==> src/rtl/reorder_buffer.sv <==
// Reorder buffer: allocates tags at issue, captures CDB results, retires one entry per cycle in order.
// Commit/flush outputs are registered (one cycle after the head is ready); issue is dropped while out_full.
module reorder_buffer #(
    parameter int ROB_SIZE = 16,
    parameter int TAG_W    = 4,
    parameter int DATA_W   = 32
) (
    input  logic              clk,
    input  logic              rst,
    input  logic              ena,
    input  logic              in_issue_ena,
    input  logic [4:0]        in_issue_dest,
    input  logic              in_issue_is_branch,
    input  logic              in_issue_pred_taken,
    output logic [TAG_W-1:0]  out_free_tag,
    output logic              out_full,
    input  logic              in_cdb_ena,
    input  logic [TAG_W-1:0]  in_cdb_tag,
    input  logic [DATA_W-1:0] in_cdb_value,
    input  logic              in_cdb_taken,
    input  logic [DATA_W-1:0] in_cdb_target,
    input  logic [TAG_W-1:0]  in_query_tag1,
    input  logic [TAG_W-1:0]  in_query_tag2,
    output logic              out_query_ready1,
    output logic              out_query_ready2,
    output logic [DATA_W-1:0] out_query_value1,
    output logic [DATA_W-1:0] out_query_value2,
    output logic [4:0]        out_commit_reg,
    output logic [TAG_W-1:0]  out_commit_tag,
    output logic [DATA_W-1:0] out_commit_value,
    output logic              out_misbranch,
    output logic [DATA_W-1:0] out_redirect_pc
);
    typedef struct packed {
        logic              busy;
        logic              ready;
        logic [4:0]        dest;
        logic [DATA_W-1:0] value;
        logic              is_branch;
        logic              pred_taken;
        logic              taken;
        logic [DATA_W-1:0] target;
    } entry_t;

    localparam logic [TAG_W-1:0] FIRST_TAG = TAG_W'(1);
    localparam logic [TAG_W-1:0] LAST_TAG  = TAG_W'(ROB_SIZE - 1);

    entry_t           rob [ROB_SIZE];
    logic [TAG_W-1:0] head;
    logic [TAG_W-1:0] tail;
    logic [TAG_W-1:0] count;
    logic             do_issue;
    logic             do_cdb;
    logic             do_commit;
    logic             mispredict;

    // Tag 0 means "no tag", so pointers skip it on wrap.
    function automatic logic [TAG_W-1:0] next_ptr(input logic [TAG_W-1:0] p);
        return (p == LAST_TAG) ? FIRST_TAG : p + FIRST_TAG;
    endfunction

    function automatic logic [DATA_W:0] lookup(
        input logic [TAG_W-1:0]  tag,
        input logic              ent_ready,
        input logic [DATA_W-1:0] ent_value,
        input logic              cdb_ena,
        input logic [TAG_W-1:0]  cdb_tag,
        input logic [DATA_W-1:0] cdb_value
    );
        if (tag == '0)                   return {1'b1, {DATA_W{1'b0}}};
        if (ent_ready)                   return {1'b1, ent_value};
        if (cdb_ena && cdb_tag == tag)   return {1'b1, cdb_value};
        return '0;
    endfunction

    assign out_full     = (count == LAST_TAG);
    assign out_free_tag = tail;

    assign do_issue   = ena && in_issue_ena && !out_full;
    assign do_cdb     = ena && in_cdb_ena && (in_cdb_tag != '0) && rob[in_cdb_tag].busy;
    assign do_commit  = ena && !out_misbranch && rob[head].busy && rob[head].ready;
    assign mispredict = do_commit && rob[head].is_branch && (rob[head].taken != rob[head].pred_taken);

    assign {out_query_ready1, out_query_value1} = lookup(in_query_tag1, rob[in_query_tag1].ready,
        rob[in_query_tag1].value, in_cdb_ena, in_cdb_tag, in_cdb_value);
    assign {out_query_ready2, out_query_value2} = lookup(in_query_tag2, rob[in_query_tag2].ready,
        rob[in_query_tag2].value, in_cdb_ena, in_cdb_tag, in_cdb_value);

    always_ff @(posedge clk) begin
        if (rst || out_misbranch) begin
            // Reset and the one-cycle misbranch flush both drain every in-flight entry.
            for (int i = 0; i < ROB_SIZE; i++) begin
                rob[i].busy  <= 1'b0;
                rob[i].ready <= 1'b0;
            end
            head             <= FIRST_TAG;
            tail             <= FIRST_TAG;
            count            <= '0;
            out_commit_reg   <= '0;
            out_commit_tag   <= '0;
            out_commit_value <= '0;
            out_misbranch    <= 1'b0;
            out_redirect_pc  <= '0;
        end else begin
            out_commit_reg   <= '0;
            out_commit_tag   <= '0;
            out_commit_value <= '0;
            out_misbranch    <= mispredict;
            out_redirect_pc  <= mispredict ? rob[head].target : '0;

            if (do_cdb) begin
                rob[in_cdb_tag].ready  <= 1'b1;
                rob[in_cdb_tag].value  <= in_cdb_value;
                rob[in_cdb_tag].taken  <= in_cdb_taken;
                rob[in_cdb_tag].target <= in_cdb_target;
            end

            if (do_issue) begin
                rob[tail] <= '{busy: 1'b1, ready: 1'b0, dest: in_issue_dest, value: '0,
                               is_branch: in_issue_is_branch, pred_taken: in_issue_pred_taken,
                               taken: 1'b0, target: '0};
                tail <= next_ptr(tail);
            end

            if (do_commit) begin
                out_commit_reg   <= rob[head].dest;
                out_commit_tag   <= head;
                out_commit_value <= rob[head].value;
                rob[head].busy   <= 1'b0;
                rob[head].ready  <= 1'b0;
                head             <= next_ptr(head);
            end

            case ({do_issue, do_commit})
                2'b10:   count <= count + FIRST_TAG;
                2'b01:   count <= count - FIRST_TAG;
                default: count <= count;
            endcase
        end
    end
endmodule

==> config.mk <==
export PLATFORM = asap7
export DESIGN_NAME = reorder_buffer
export DESIGN_NICKNAME = d
export VERILOG_FILES = /design/src/rtl/reorder_buffer.sv
export SDC_FILE = /design/constraint.sdc
export NUM_CORES = 2
export LEC_CHECK = 0
export BUFFER_PORTS_ARGS = -buffer_cell BUFx2_ASAP7_75t_R
export CORE_UTILIZATION = 23
export CORNER = BC
export CTS_CLUSTER_DIAMETER = 30
export DETAILED_ROUTE_END_ITERATION = 10
export PLACE_DENSITY = 0.48
export SETUP_SLACK_MARGIN = 5.0
export SYNTH_ARGS = -nofsm -noshare
export SYNTH_HDL_FRONTEND = slang
export SYNTH_SLANG_ARGS = --single-unit
==> constraint.sdc <==
# times in ps, capacitances in fF
create_clock -name clk -period 620 [get_ports clk]
set_input_delay 124 -clock clk [delete_from_list [all_inputs] [get_ports clk]]
set_output_delay 124 -clock clk [all_outputs]
set_load 2 [all_outputs]
==> asap7_excerpts/config.mk <==
# Some lines of asap7/config.mk
# A value set with ?= is a default, which the design's own settings replace.
export DONT_USE_CELLS          = *x1p*_ASAP7* *xp*_ASAP7*
export DONT_USE_CELLS          += SDF* ICG*
export MIN_ROUTING_LAYER       ?= M2
export MIN_CLK_ROUTING_LAYER   ?= M4
export MAX_ROUTING_LAYER       ?= M7
==> asap7_excerpts/tech.lef <==
# Some lines of asap7/lef/asap7_tech_1x_201209.lef
LAYER M1
  TYPE ROUTING ;
  DIRECTION VERTICAL ;
  PITCH 0.036 ;
  WIDTH 0.018 ;
END M1
LAYER M2
  TYPE ROUTING ;
  DIRECTION HORIZONTAL ;
  WIDTH 0.018 ;
  PITCH 0.045 0.036 ;
END M2
LAYER M3
  TYPE ROUTING ;
  DIRECTION VERTICAL ;
  PITCH 0.036 ;
  WIDTH 0.018 ;
END M3
LAYER M4
  TYPE ROUTING ;
  DIRECTION HORIZONTAL ;
  PITCH 0.048 ;
  WIDTH 0.024 ;
END M4
LAYER M5
  TYPE ROUTING ;
  DIRECTION VERTICAL ;
  PITCH 0.048 ;
  WIDTH 0.024 ;
END M5
LAYER M6
  TYPE ROUTING ;
  DIRECTION HORIZONTAL ;
  PITCH 0.064 ;
  WIDTH 0.032 ;
END M6
LAYER M7
  TYPE ROUTING ;
  DIRECTION VERTICAL ;
  PITCH 0.064 ;
  WIDTH 0.032 ;
  TYPE ROUTING ;
  DIRECTION VERTICAL ;
END M7
# Some lines of asap7/lef/asap7sc7p5t_28_R_1x_220121a.lef
SITE asap7sc7p5t
  CLASS CORE ;
  SIZE 0.054 BY 0.270 ;
END asap7sc7p5t
==> asap7_excerpts/setRC.tcl <==
# Some lines of asap7/setRC.tcl
# kohm/um and fF/um, for estimates until the routed wires are extracted.
set_layer_rc -layer M2 -resistance 4.62311E-02 -capacitance 1.84542E-01
set_layer_rc -layer M3 -resistance 3.63251E-02 -capacitance 1.53955E-01
set_layer_rc -layer M4 -resistance 2.03083E-02 -capacitance 1.89434E-01
set_layer_rc -layer M5 -resistance 1.93005E-02 -capacitance 1.71593E-01
set_layer_rc -layer M6 -resistance 1.18619E-02 -capacitance 1.76146E-01
set_layer_rc -layer M7 -resistance 1.25311E-02 -capacitance 1.47030E-01
set_wire_rc -signal -resistance 3.23151E-02 -capacitance 1.73323E-01
set_wire_rc -clock -resistance 5.13971E-02 -capacitance 1.44549E-01
==> asap7_excerpts/cells.lib <==
/* Excerpt of the cell library that the flow read, with its values unchanged. It holds, for a
   selection of cell families, the type with the most instances after synthesis. It also covers part
   of the worst setup path after synthesis. Some of that path's arcs have their delay table, in
   full. Of an arc's conditions, only those that set its delay on the path are kept. The other
   tables are samples, cut to their first index points. Units and nominal conditions, the same in
   each file, are given once. Other cells, attributes and tables are omitted. */
/* asap7/lib/NLDM/asap7sc7p5t_AO_RVT_FF_nldm_211120.lib.gz */
library (asap7sc7p5t_AO_RVT_FF_nldm_211120) {
  delay_model : table_lookup;
  capacitive_load_unit (1,ff);
  leakage_power_unit : "1pW";
  time_unit : "1ps";
  voltage_unit : "1V";
  input_threshold_pct_fall : 50;
  input_threshold_pct_rise : 50;
  nom_temperature : 0;
  nom_voltage : 0.77;
  output_threshold_pct_fall : 50;
  output_threshold_pct_rise : 50;
  slew_lower_threshold_pct_fall : 10;
  slew_lower_threshold_pct_rise : 10;
  slew_upper_threshold_pct_fall : 90;
  slew_upper_threshold_pct_rise : 90;
  operating_conditions (PVT_0P77V_0C) {
    process : 1;
    temperature : 0;
    voltage : 0.77;
  }
  lu_table_template (delay_template_7x7_x1) {
    variable_1 : input_net_transition;
    variable_2 : total_output_net_capacitance;
  }
  cell (AO21x1_ASAP7_75t_R) {
    area : 0.08748;
    pin (Y) {
      direction : output;
      function : "(A1 * A2) + (B)";
      timing () {
        related_pin : "B";
        timing_sense : positive_unate;
        timing_type : combinational;
        when : "(!A1 * A2)";
        cell_fall (delay_template_7x7_x1) {
          index_1 ("5, 10, 20, 40, 80, 160, 320");
          index_2 ("0.72, 1.44, 2.88, 5.76, 11.52, 23.04, 46.08");
          values ( \
            "14.9859, 17.1689, 20.9613, 27.8794, 41.2786, 67.9014, 121.083", \
            "16.1007, 18.2854, 22.0666, 28.9953, 42.4014, 69.0261, 122.209", \
            "18.1893, 20.3957, 24.1997, 31.1317, 44.5267, 71.1549, 124.335", \
            "21.4145, 23.7052, 27.5874, 34.5734, 48.0512, 74.688, 127.859", \
            "26.231, 28.6314, 32.6428, 39.769, 53.2913, 80.0352, 133.199", \
            "33.7709, 36.3984, 40.5847, 47.8101, 61.3779, 88.0961, 141.433", \
            "45.2899, 48.1824, 52.787, 60.49, 74.245, 101.124, 154.347" \
          );
        }
      }
    }
    pin (A1) {
      direction : input;
      capacitance : 0.620008;
    }
    pin (A2) {
      direction : input;
      capacitance : 0.634173;
    }
    pin (B) {
      direction : input;
      capacitance : 0.634463;
    }
  }
}
/* asap7/lib/NLDM/asap7sc7p5t_INVBUF_RVT_FF_nldm_220122.lib.gz */
library (asap7sc7p5t_INVBUF_RVT_FF_nldm_211120) {
  lu_table_template (delay_template_7x7_x1) {
    variable_1 : input_net_transition;
    variable_2 : total_output_net_capacitance;
  }
  cell (BUFx2_ASAP7_75t_R) {
    area : 0.0729;
    leakage_power () {
      value : 86.9786;
    }
    pin (Y) {
      direction : output;
      function : "A";
    }
    pin (A) {
      direction : input;
      capacitance : 0.577042;
    }
  }
  cell (BUFx3_ASAP7_75t_R) {
    area : 0.08748;
    pin (Y) {
      direction : output;
      function : "A";
      timing () {
        related_pin : "A";
        timing_sense : positive_unate;
        timing_type : combinational;
        cell_fall (delay_template_7x7_x1) {
          index_1 ("5, 10, 20, 40, 80, 160, 320");
          index_2 ("1.44, 2.88, 5.76, 11.52, 23.04, 46.08, 92.16");
          values ( \
            "12.1753, 13.7857, 16.5021, 21.2998, 30.376, 48.2728, 83.9723", \
            "13.7892, 15.4008, 18.1104, 22.91, 31.9999, 49.9048, 85.5989", \
            "16.8735, 18.4813, 21.196, 26.0084, 35.091, 52.977, 88.6855", \
            "21.4569, 23.1935, 26.0286, 30.9357, 40.0614, 57.9568, 93.6266", \
            "27.9178, 29.7985, 32.795, 37.8172, 47.0131, 64.9496, 100.498", \
            "36.7644, 38.8452, 42.1467, 47.4446, 56.6964, 74.5096, 110.114", \
            "49.6091, 51.953, 55.6697, 61.3955, 71.0156, 88.8578, 124.479" \
          );
        }
      }
    }
    pin (A) {
      direction : input;
      capacitance : 0.693513;
    }
  }
}
/* asap7/lib/NLDM/asap7sc7p5t_OA_RVT_FF_nldm_211120.lib.gz */
library (asap7sc7p5t_OA_RVT_FF_nldm_211120) {
  lu_table_template (delay_template_7x7_x1) {
    variable_1 : input_net_transition;
    variable_2 : total_output_net_capacitance;
  }
  power_lut_template (power_template_7x7_x1) {
    variable_1 : input_transition_time;
    variable_2 : total_output_net_capacitance;
  }
  cell (OA211x2_ASAP7_75t_R) {
    area : 0.11664;
    leakage_power () {
      value : 109.87;
    }
    pin (Y) {
      direction : output;
      function : "(A1 * B * C) + (A2 * B * C)";
      internal_power () {
        related_pin : "C";
        when : "(!A1 * A2 * B)";
        rise_power (power_template_7x7_x1) {
          index_1 ("5, 10, 20");
          index_2 ("1.44, 2.88");
          values ( \
            "0.241871, 0.248194", \
            "0.239628, 0.245737", \
            "0.236844, 0.242005" \
          );
        }
      }
    }
    pin (A1) {
      direction : input;
      capacitance : 0.541166;
    }
    pin (A2) {
      direction : input;
      capacitance : 0.570419;
    }
    pin (B) {
      direction : input;
      capacitance : 0.437017;
    }
    pin (C) {
      direction : input;
      capacitance : 0.447261;
    }
  }
  cell (OAI21x1_ASAP7_75t_R) {
    area : 0.11664;
    pin (Y) {
      direction : output;
      function : "(!A1 * !A2) + (!B)";
      timing () {
        related_pin : "A2";
        timing_sense : negative_unate;
        timing_type : combinational;
        cell_rise (delay_template_7x7_x1) {
          index_1 ("5, 10, 20, 40, 80, 160, 320");
          index_2 ("0.72, 1.44, 2.88, 5.76, 11.52, 23.04, 46.08");
          values ( \
            "7.62249, 9.5004, 13.1941, 20.5259, 35.1274, 64.3086, 122.646", \
            "8.79694, 10.7015, 14.4116, 21.754, 36.3768, 65.5727, 123.861", \
            "10.6223, 12.7978, 16.8088, 24.1873, 38.8103, 68.0325, 126.366", \
            "13.2696, 15.9262, 20.5735, 28.794, 43.4584, 72.717, 131.206", \
            "17.2274, 20.5181, 26.2519, 36.0986, 52.9224, 82.4706, 140.835", \
            "23.354, 27.4966, 34.5892, 46.7621, 66.4664, 100.974, 160.968", \
            "32.9131, 38.2257, 47.4283, 62.7154, 87.3468, 128.026, 197.173" \
          );
        }
      }
    }
    pin (A1) {
      direction : input;
      capacitance : 1.23921;
    }
    pin (A2) {
      direction : input;
      capacitance : 1.07892;
    }
    pin (B) {
      direction : input;
      capacitance : 1.37889;
    }
  }
}
/* asap7/lib/NLDM/asap7sc7p5t_SIMPLE_RVT_FF_nldm_211120.lib.gz */
library (asap7sc7p5t_SIMPLE_RVT_FF_nldm_250407) {
  cell (NAND2x1_ASAP7_75t_R) {
    area : 0.08748;
    cell_leakage_power : 73.0228;
    leakage_power () {
      value : 73.0228;
    }
    pin (Y) {
      direction : output;
      function : "(!A) + (!B)";
    }
    pin (A) {
      direction : input;
      capacitance : 1.07898;
    }
    pin (B) {
      direction : input;
      capacitance : 1.08055;
    }
  }
}
/* asap7/lib/NLDM/asap7sc7p5t_SEQ_RVT_FF_nldm_220123.lib */
library (asap7sc7p5t_SEQ_RVT_FF_nldm_220123) {
  power_lut_template (passive_power_template_7x1) {
    variable_1 : input_transition_time;
  }
  cell (DFFHQNx1_ASAP7_75t_R) {
    area : 0.2916;
    leakage_power () {
      value : 150.698;
    }
    pin (QN) {
      direction : output;
      function : "IQN";
    }
    pin (CLK) {
      direction : input;
      capacitance : 0.52201;
      internal_power () {
        when : "(!D * !QN)";
        fall_power (passive_power_template_7x1) {
          index_1 ("5, 10");
          values ( \
            "0.729938, 0.724046" \
          );
        }
      }
    }
    pin (D) {
      direction : input;
      capacitance : 0.62135;
    }
    ff (IQN,IQNN) {
      clocked_on : "CLK";
      next_state : "!D";
    }
  }
}
=== Word-level counts from Yosys, hierarchy flattened ===
Memory sizes are Yosys's and may differ from the RTL's. A register that Yosys moved wholly into a read port is not among the register bits.
Cells that the tools add are included.
Widths: inputs -> output; s select.

* $add $sub $neg: 4
* Eq/ne operators: 8
* Muxes and demuxes: 49
* Bitwise operators: 2
* Reduce and logical (&&, ||, !) cells: 24

{| class="wikitable"
|+ Operator list
! kind !! number
|-
| $mux 33 || 12
|-
| $mux 74 || 3
|-
| $reduce_or 74->1 || 3
|-
| $mux 4 || 8
|-
| $mux 1 || 23
|-
| $add 4x1->4 const B || 3
|-
| $eq 4x4->1 const B || 3
|-
| $logic_and 1x1->1 || 12
|-
| $eq 4x4->1 || 2
|-
| $logic_not 4->1 || 2
|-
| $pmux 4 s2 || 1
|-
| $mux 2 || 2
|-
| $reduce_bool 4->1 || 1
|-
| $reduce_or 2->1 || 2
|-
| $sub 4x1->4 const B || 1
|-
| $eq 2x1->1 const B || 1
|-
| $eq 2x2->1 const B || 1
|-
| $logic_not 1->1 || 2
|-
| $not 1->1 || 2
|-
| $reduce_bool 2->1 || 1
|-
| $logic_or 1x1->1 || 1
|-
| $ne 1x1->1 || 1
|}

* Bits in registers: 86
* Memory bits (writable): 1,184
* Output and inout bits: 145
* Logic and storage cells: 96
* Memories: 1

{| class="wikitable"
|+ Memories
! memory !! words !! width !! rd ports !! clocked after Yosys merged registers in !! write ports !! line !! text
|-
| rob || 16 || 74 || 4 || 1 || 16 || 48 || <nowiki>entry_t rob [ROB_SIZE];</nowiki>
|}

=== Longest topological paths before layout ===
* Depth after elaboration: 9
* Mapped depth: 12
* Mapped depth without buffers: 10

=== Worst setup path before layout ===
No wires, ideal clock.

* Kind: input to output
* From: input port in_query_tag1[0]
* To: output port out_query_value1[26]
* Arrival time: 321.2 ps
* Path slack: 174.8 ps
* Stages: 10
* Cell sequence: BUFx3 BUFx2 BUFx3 BUFx2 BUFx2 OA211x2 AO21x1 OA211x2 OAI21x1 AOI21x1

* Cells in the longest elaborated chain, start to end: 8
* Elaborated cells on any way between the ends: 15
* Those cells by class: 1 x eq/ne; 11 x mux; 2 x reduce/logical; 1 x memory

{| class="wikitable"
|+ RTL lines
! element !! line !! text
|-
| from (decl) || 22 || <nowiki>input logic [TAG_W-1:0] in_query_tag1,</nowiki>
|-
| branches (longest 7 deep; another with $mem_v2 16x74) || -- ||
|-
| $mux 33 (*) || 71 || <nowiki>if (ent_ready) return {1'b1, ent_value};</nowiki>
|-
| to (decl) || 26 || <nowiki>output logic [DATA_W-1:0] out_query_value1,</nowiki>
|}

Mark *: on every way between the ends. The select of a mux whose other input is x is not followed.

=== Worst setup path in the final report ===
* From: input port in_query_tag2[1]
* To: output port out_query_value2[7]

* Cells in the longest elaborated chain, start to end: 8
* Elaborated cells on any way between the ends: 15
* Those cells by class: 1 x eq/ne; 11 x mux; 2 x reduce/logical; 1 x memory

{| class="wikitable"
|+ RTL lines
! element !! line !! text
|-
| from (decl) || 23 || <nowiki>input logic [TAG_W-1:0] in_query_tag2,</nowiki>
|-
| branches (longest 7 deep; another with $mem_v2 16x74) || -- ||
|-
| $mux 33 (*) || 71 ||
|-
| to (decl) || 27 || <nowiki>output logic [DATA_W-1:0] out_query_value2,</nowiki>
|}

Marks and branches as above.

=== The excerpt's cells in the synthesized netlist ===
{| class="wikitable"
|+ Cells by type
! cell !! number !! area (µm²)
|-
| OA211x2 || 1,926 || 224.649
|-
| NAND2x1 || 1,697 || 148.454
|-
| DFFHQNx1 || 1,209 || 352.544
|-
| BUFx2 || 884 || 64.444
|-
| AO21x1 || 481 || 42.078
|-
| OAI21x1 || 64 || 7.465
|-
| BUFx3 || 25 || 2.187
|-
| types not in the excerpt (32) || 2,056 || 162.975
|-
| all cells || 8,342 || 1,004.795
|}

=== Cell delays on the worst setup path before layout ===
No wires, ideal clock.

* Kind: input to output
* Arrival at the input port: 124.0 ps

{| class="wikitable"
|+ Arc by arc
! cell !! timing arc !! edges !! input slew (ps) !! fanout !! load capacitance (fF) !! arc delay (ps) !! arrival at the output (ps)
|-
| BUFx3 || A->Y || fall->fall || 0.0 || 9 || 7.03 || 16.0 || 140.0
|-
| BUFx2 || A->Y || fall->fall || 14.8 || 10 || 5.91 || 22.7 || 162.7
|-
| BUFx3 || A->Y || fall->fall || 17.7 || 10 || 5.77 || 20.5 || 183.2
|-
| BUFx2 || A->Y || fall->fall || 13.0 || 10 || 10.30 || 27.4 || 210.6
|-
| BUFx2 || A->Y || fall->fall || 28.2 || 10 || 6.15 || 26.7 || 237.3
|-
| OA211x2 || A2->Y || fall->fall || 18.7 || 1 || 0.63 || 24.6 || 261.9
|-
| AO21x1 || B->Y || fall->fall || 9.2 || 1 || 0.57 || 15.5 || 277.4
|-
| OA211x2 || A2->Y || fall->fall || 6.7 || 1 || 1.08 || 22.0 || 299.4
|-
| OAI21x1 || A2->Y || fall->rise || 10.3 || 1 || 1.22 || 10.2 || 309.6
|-
| AOI21x1 || A1->Y || rise->fall || 14.5 || 1 || 2.00 || 11.6 || 321.2
|}

* Arrival time: 321.2 ps
* Data required time: 496.0 ps
* Path slack: 174.8 ps

==> impl_metrics.csv <==
group,metric,value,unit
run_status,status,"finished, violations left",
run_status,violations,"max-slew violations",
synth,synthTopCellsByArea,"DFFHQNx1 (35%), OA211x2 (22%), NAND2x1 (15%)",
timing,worst_pin_slew,388,ps
global_route,use_m3,0.181,
timing,period_minus_slack,616,ps
global_route,grt_pass1_vias,69200,
critical_path,worst-path-stages,9,
layout,layout-drive-gt1-share,0.357,
worst_hold_path,hold_class,"reg2reg",
cts,holdBufCountCts,0,
layout,fillCellCount,18300,
route,drt_wl_total,37800,um
cts,h-tree-depth,3,
worst_hold_path,hold_start,"count[1]",
timing,setup_violations,0,
placed_design,dpl.cell_count,8615,
route,routed_via_density,9.55,
die,die_x,68.1,um
global_route,grt_util_all_layers,0.0929,
die,core,4350,um^2
layout,syn_to_final_growth,3.76,%
cts,numCtsBuffers,70,
synth,yosysSeqAreaShare,0.351,
timing,hold_violations,0,
timing,relSlewSlack,-0.212,
power_and_ir_drop,power.leakage,733,nW
critical_path,endpoint_kind,"output pin",
layout,reg.largest.list,"rob x1119, out_commit_value x32, out_redirect_pc x32",
layout,fin_cells,8742,
timing,grt_setup_unrepaired,"no",
synth,synth_cell_types,39,
global_route,grt_pass1_wl,50700,um
global_route,gr-usage-m4,0.0342,
route,drc,0,
timing,fmax,1.62,GHz
layout,largest_reg_flops,1119,
synth,synth_top_area_frac,0.351,
critical_path,worst_setup_path_start_kind,"primary input",
power_and_ir_drop,peakVddDrop,0.00322,V
timing,finalCritPeriodShare,0.993,
critical_path,cp_cell_sequence,"BUFx4 -> BUFx6f -> OA211x2 -> OR3x1 -> AND3x1 -> AO21x1 -> NAND2x1 -> AOI21x1 -> BUFx2",
critical_path,slowest_stage,"OA211x2",
critical_path,critical-path-top-delay-family,"compound AO/OA/AOI/OAI gates",
synth,syn_inst,8342,
critical_path,critPathMaxFanout,80,
die,fp.dieH,68.1,um
critical_path,r2r_end,"out_redirect_pc[12]",
global_route,grt_util_m2,0.218,
cts,cts_tree,"built",
placed_design,port_buffers,233,
global_route,gr-total-overflow,0,
synth,yosysTopAreaCell,"DFFHQNx1",
global_route,grt_start_max_net_pins,133,
synth,yosys_warnings,1,
critical_path,crit_arrival,492,ps
critical_path,crit_end,"out_query_value2[7]",
cts,cts_buffer_depth,3,
critical_path,crit_start,"in_query_tag2[1]",
cts,clock-root-buffer,"BUFx16f",
global_route,gr-max-usage-layer,"M2",
layout,nets,8043,
die,row_count,244,
timing,finalClockSkew,11.8,ps
cts,clock_sinks,1209,
timing,setup_tns,0,ps
die,start_util,0.231,
critical_path,worst-r2r-cell-count,6,
flow_run,cap_violations,0,
critical_path,worstSetupPathType,"in2out",
placed_design,routabilityCongestion,0.573,
placed_design,place_hpwl,22000,um
critical_path,r2r_slack,124,ps
critical_path,path_buf_inv,3,
route,wire_per_inst,4.32,um
critical_path,cp.required,496,ps
timing,drv_slew,70,
route,drtIter0Drc,2079,
layout,top_register,"rob",
synth,synth_area,1000,um^2
layout,antenna_cells,0,
synth,avgSynthCellArea,0.120,um^2
die,die_area,4640,um^2
cts,clk_latency,87,ps
synth,synth_nets,8432,
power_and_ir_drop,p_per_area,7270,nW/um^2
cts,path_clk_slew,14,ps
critical_path,max_stage_delay,86,ps
synth,synth-seq-cells,1209,
route,routed-via-count,83500,
route,drt_pre_antenna_iters,6,
route,drtAntennaViolNets,0,
die,num_io_pins,234,
==> layer usage <==
| metal | vias to the layer above | part of all wire | wire (um) |
|---|---|---|---|
| M7 | - | 0 | 0 |
| M6 | 0 | 0.00037 | 14 |
| M5 | 10 | 0.032 | 1220 |
| M4 | 599 | 0.12 | 4630 |
| M3 | 6648 | 0.46 | 17400 |
| M2 | 48000 | 0.39 | 14600 |
| M1 | 28300 | - | - |
==> synthesized netlist by cell type <==
| cell type | count |
|---|---|
| NOR2x1 | 151 |
| NOR3x1 | 5 |
| AOI21x1 | 71 |
| AND4x1 | 10 |
| OAI22x1 | 75 |
| BUFx2 | 884 |
| NAND3x2 | 1 |
| OR4x1 | 19 |
| OA222x2 | 2 |
| NAND2x1 | 1697 |
| AO32x1 | 13 |
| AND3x1 | 156 |
| OR3x2 | 1 |
| AND3x4 | 1 |
| INVx2 | 1 |
| BUFx6f | 3 |
| NAND2x2 | 1 |
| OR2x2 | 41 |
| FAx1 | 1 |
| OA211x2 | 1926 |
| OA31x2 | 1 |
| INVx1 | 746 |
| AND5x1 | 4 |
| DFFHQNx1 | 1209 |
| OA21x2 | 121 |
| OR3x1 | 421 |
| AOI221x1 | 2 |
| AO211x2 | 1 |
| XNOR2x2 | 3 |
| AOI211x1 | 12 |
| AND2x4 | 1 |
| BUFx3 | 25 |
| XOR2x2 | 1 |
| AO21x1 | 481 |
| OR5x1 | 4 |
| AND2x2 | 129 |
| NAND3x1 | 1 |
| AO221x1 | 57 |
| OAI21x1 | 64 |
==> cell type report <==
cell class / count / area [um^2] / area share
inverter: 747 / 32.9 / 0.0316
clock buffer: 115 / 38.8 / 0.0372
multi-input combinational: 5474 / 554 / 0.531
sequential: 1209 / 353 / 0.338
timing repair buffer: 451 / 40.3 / 0.0387
clock inverter: 12 / 2.80 / 0.00268
tap: 734 / 21.4 / 0.0205
==> layout by cell type, fill, tap and decap left out, types with 17 or more instances in the layout <==
cell type  instances
AND2x2           129
AND3x1           155
AO21x1           479
AO221x1           57
AOI21x1           71
BUFx2            241
BUFx24            75
BUFx3            148
BUFx6f            72
DFFHQNx1        1205
INVx1            737
NAND2x1         1681
NAND2x2           17
NOR2x1           151
OA211x2         1926
OA21x2           121
OAI21x1           64
OAI22x1           75
OR2x2             41
OR3x1            419
==> metrics by stage <==
step           hold slack, ps  power, mW  utilization  area (um^2)  worst slack (ps)
2_1_floorplan            41.2       4.42            -         1000               175
3_3_place_gp             42.8       4.59        0.230         1000              23.4
3_5_place_dp             44.6       4.59        0.230         1000              20.2
4_1_cts                  44.5       7.60        0.240         1040              20.0
5_1_grt                  46.1       7.74        0.240         1040              5.79
6_report                 44.8       7.58        0.240         1040              4.12
==> cell families (layout without fill, tap and decap cells) <==
family / Yosys count / in the layout / share of synthesized area
and+or+nand+nor: 2643 / 2643 / 0.232
adders and majority gates: 1 / 1 / 0.000203
AOI/OAI and AO/OA: 2826 / 2826 / 0.317
DFF: 1209 / 1209 / 0.351
buffers and inverters: 1659 / 1325 / 0.0993
xor gates and xnor gates: 4 / 4 / 0.000638
==> worst register-to-register path: stages, from the launching register on <==
cell	delay, ps
DFFHQNx3	87
BUFx6f	44
BUFx6f	90
OA211x2	197
OR3x1	23
OA211x2	26
OA211x2	23
==> report_power, final <==
part / switching [mW] / internal [mW] / leakage, nW / total (mW)
Combinational: 0.495 / 0.589 / 524 / 1.08
Sequential: 0.172 / 3.25 / 167 / 3.42
Clock: 1.20 / 1.88 / 41.2 / 3.08
Total: 1.87 / 5.72 / 733 / 7.58
==> worst min path at each step <==
stage                       end  depth (start not counted)  slack (ps)
floorplan           rob[15][73]                          1          41
global placement       count[1]                          1          43
detailed placement  rob[15][73]                          1          45
CTS                  rob[9][13]                          2          44
global route        rob[15][73]                          1          46
finish                 count[1]                          1          45
==> timing repair <==
item | CTS | global route
resized for setup | 0 | 2
setup buffers | 0 | 0
endpoints found under the setup margin | 0 | 29
Note: power is estimated with default switching activity, not from simulation.
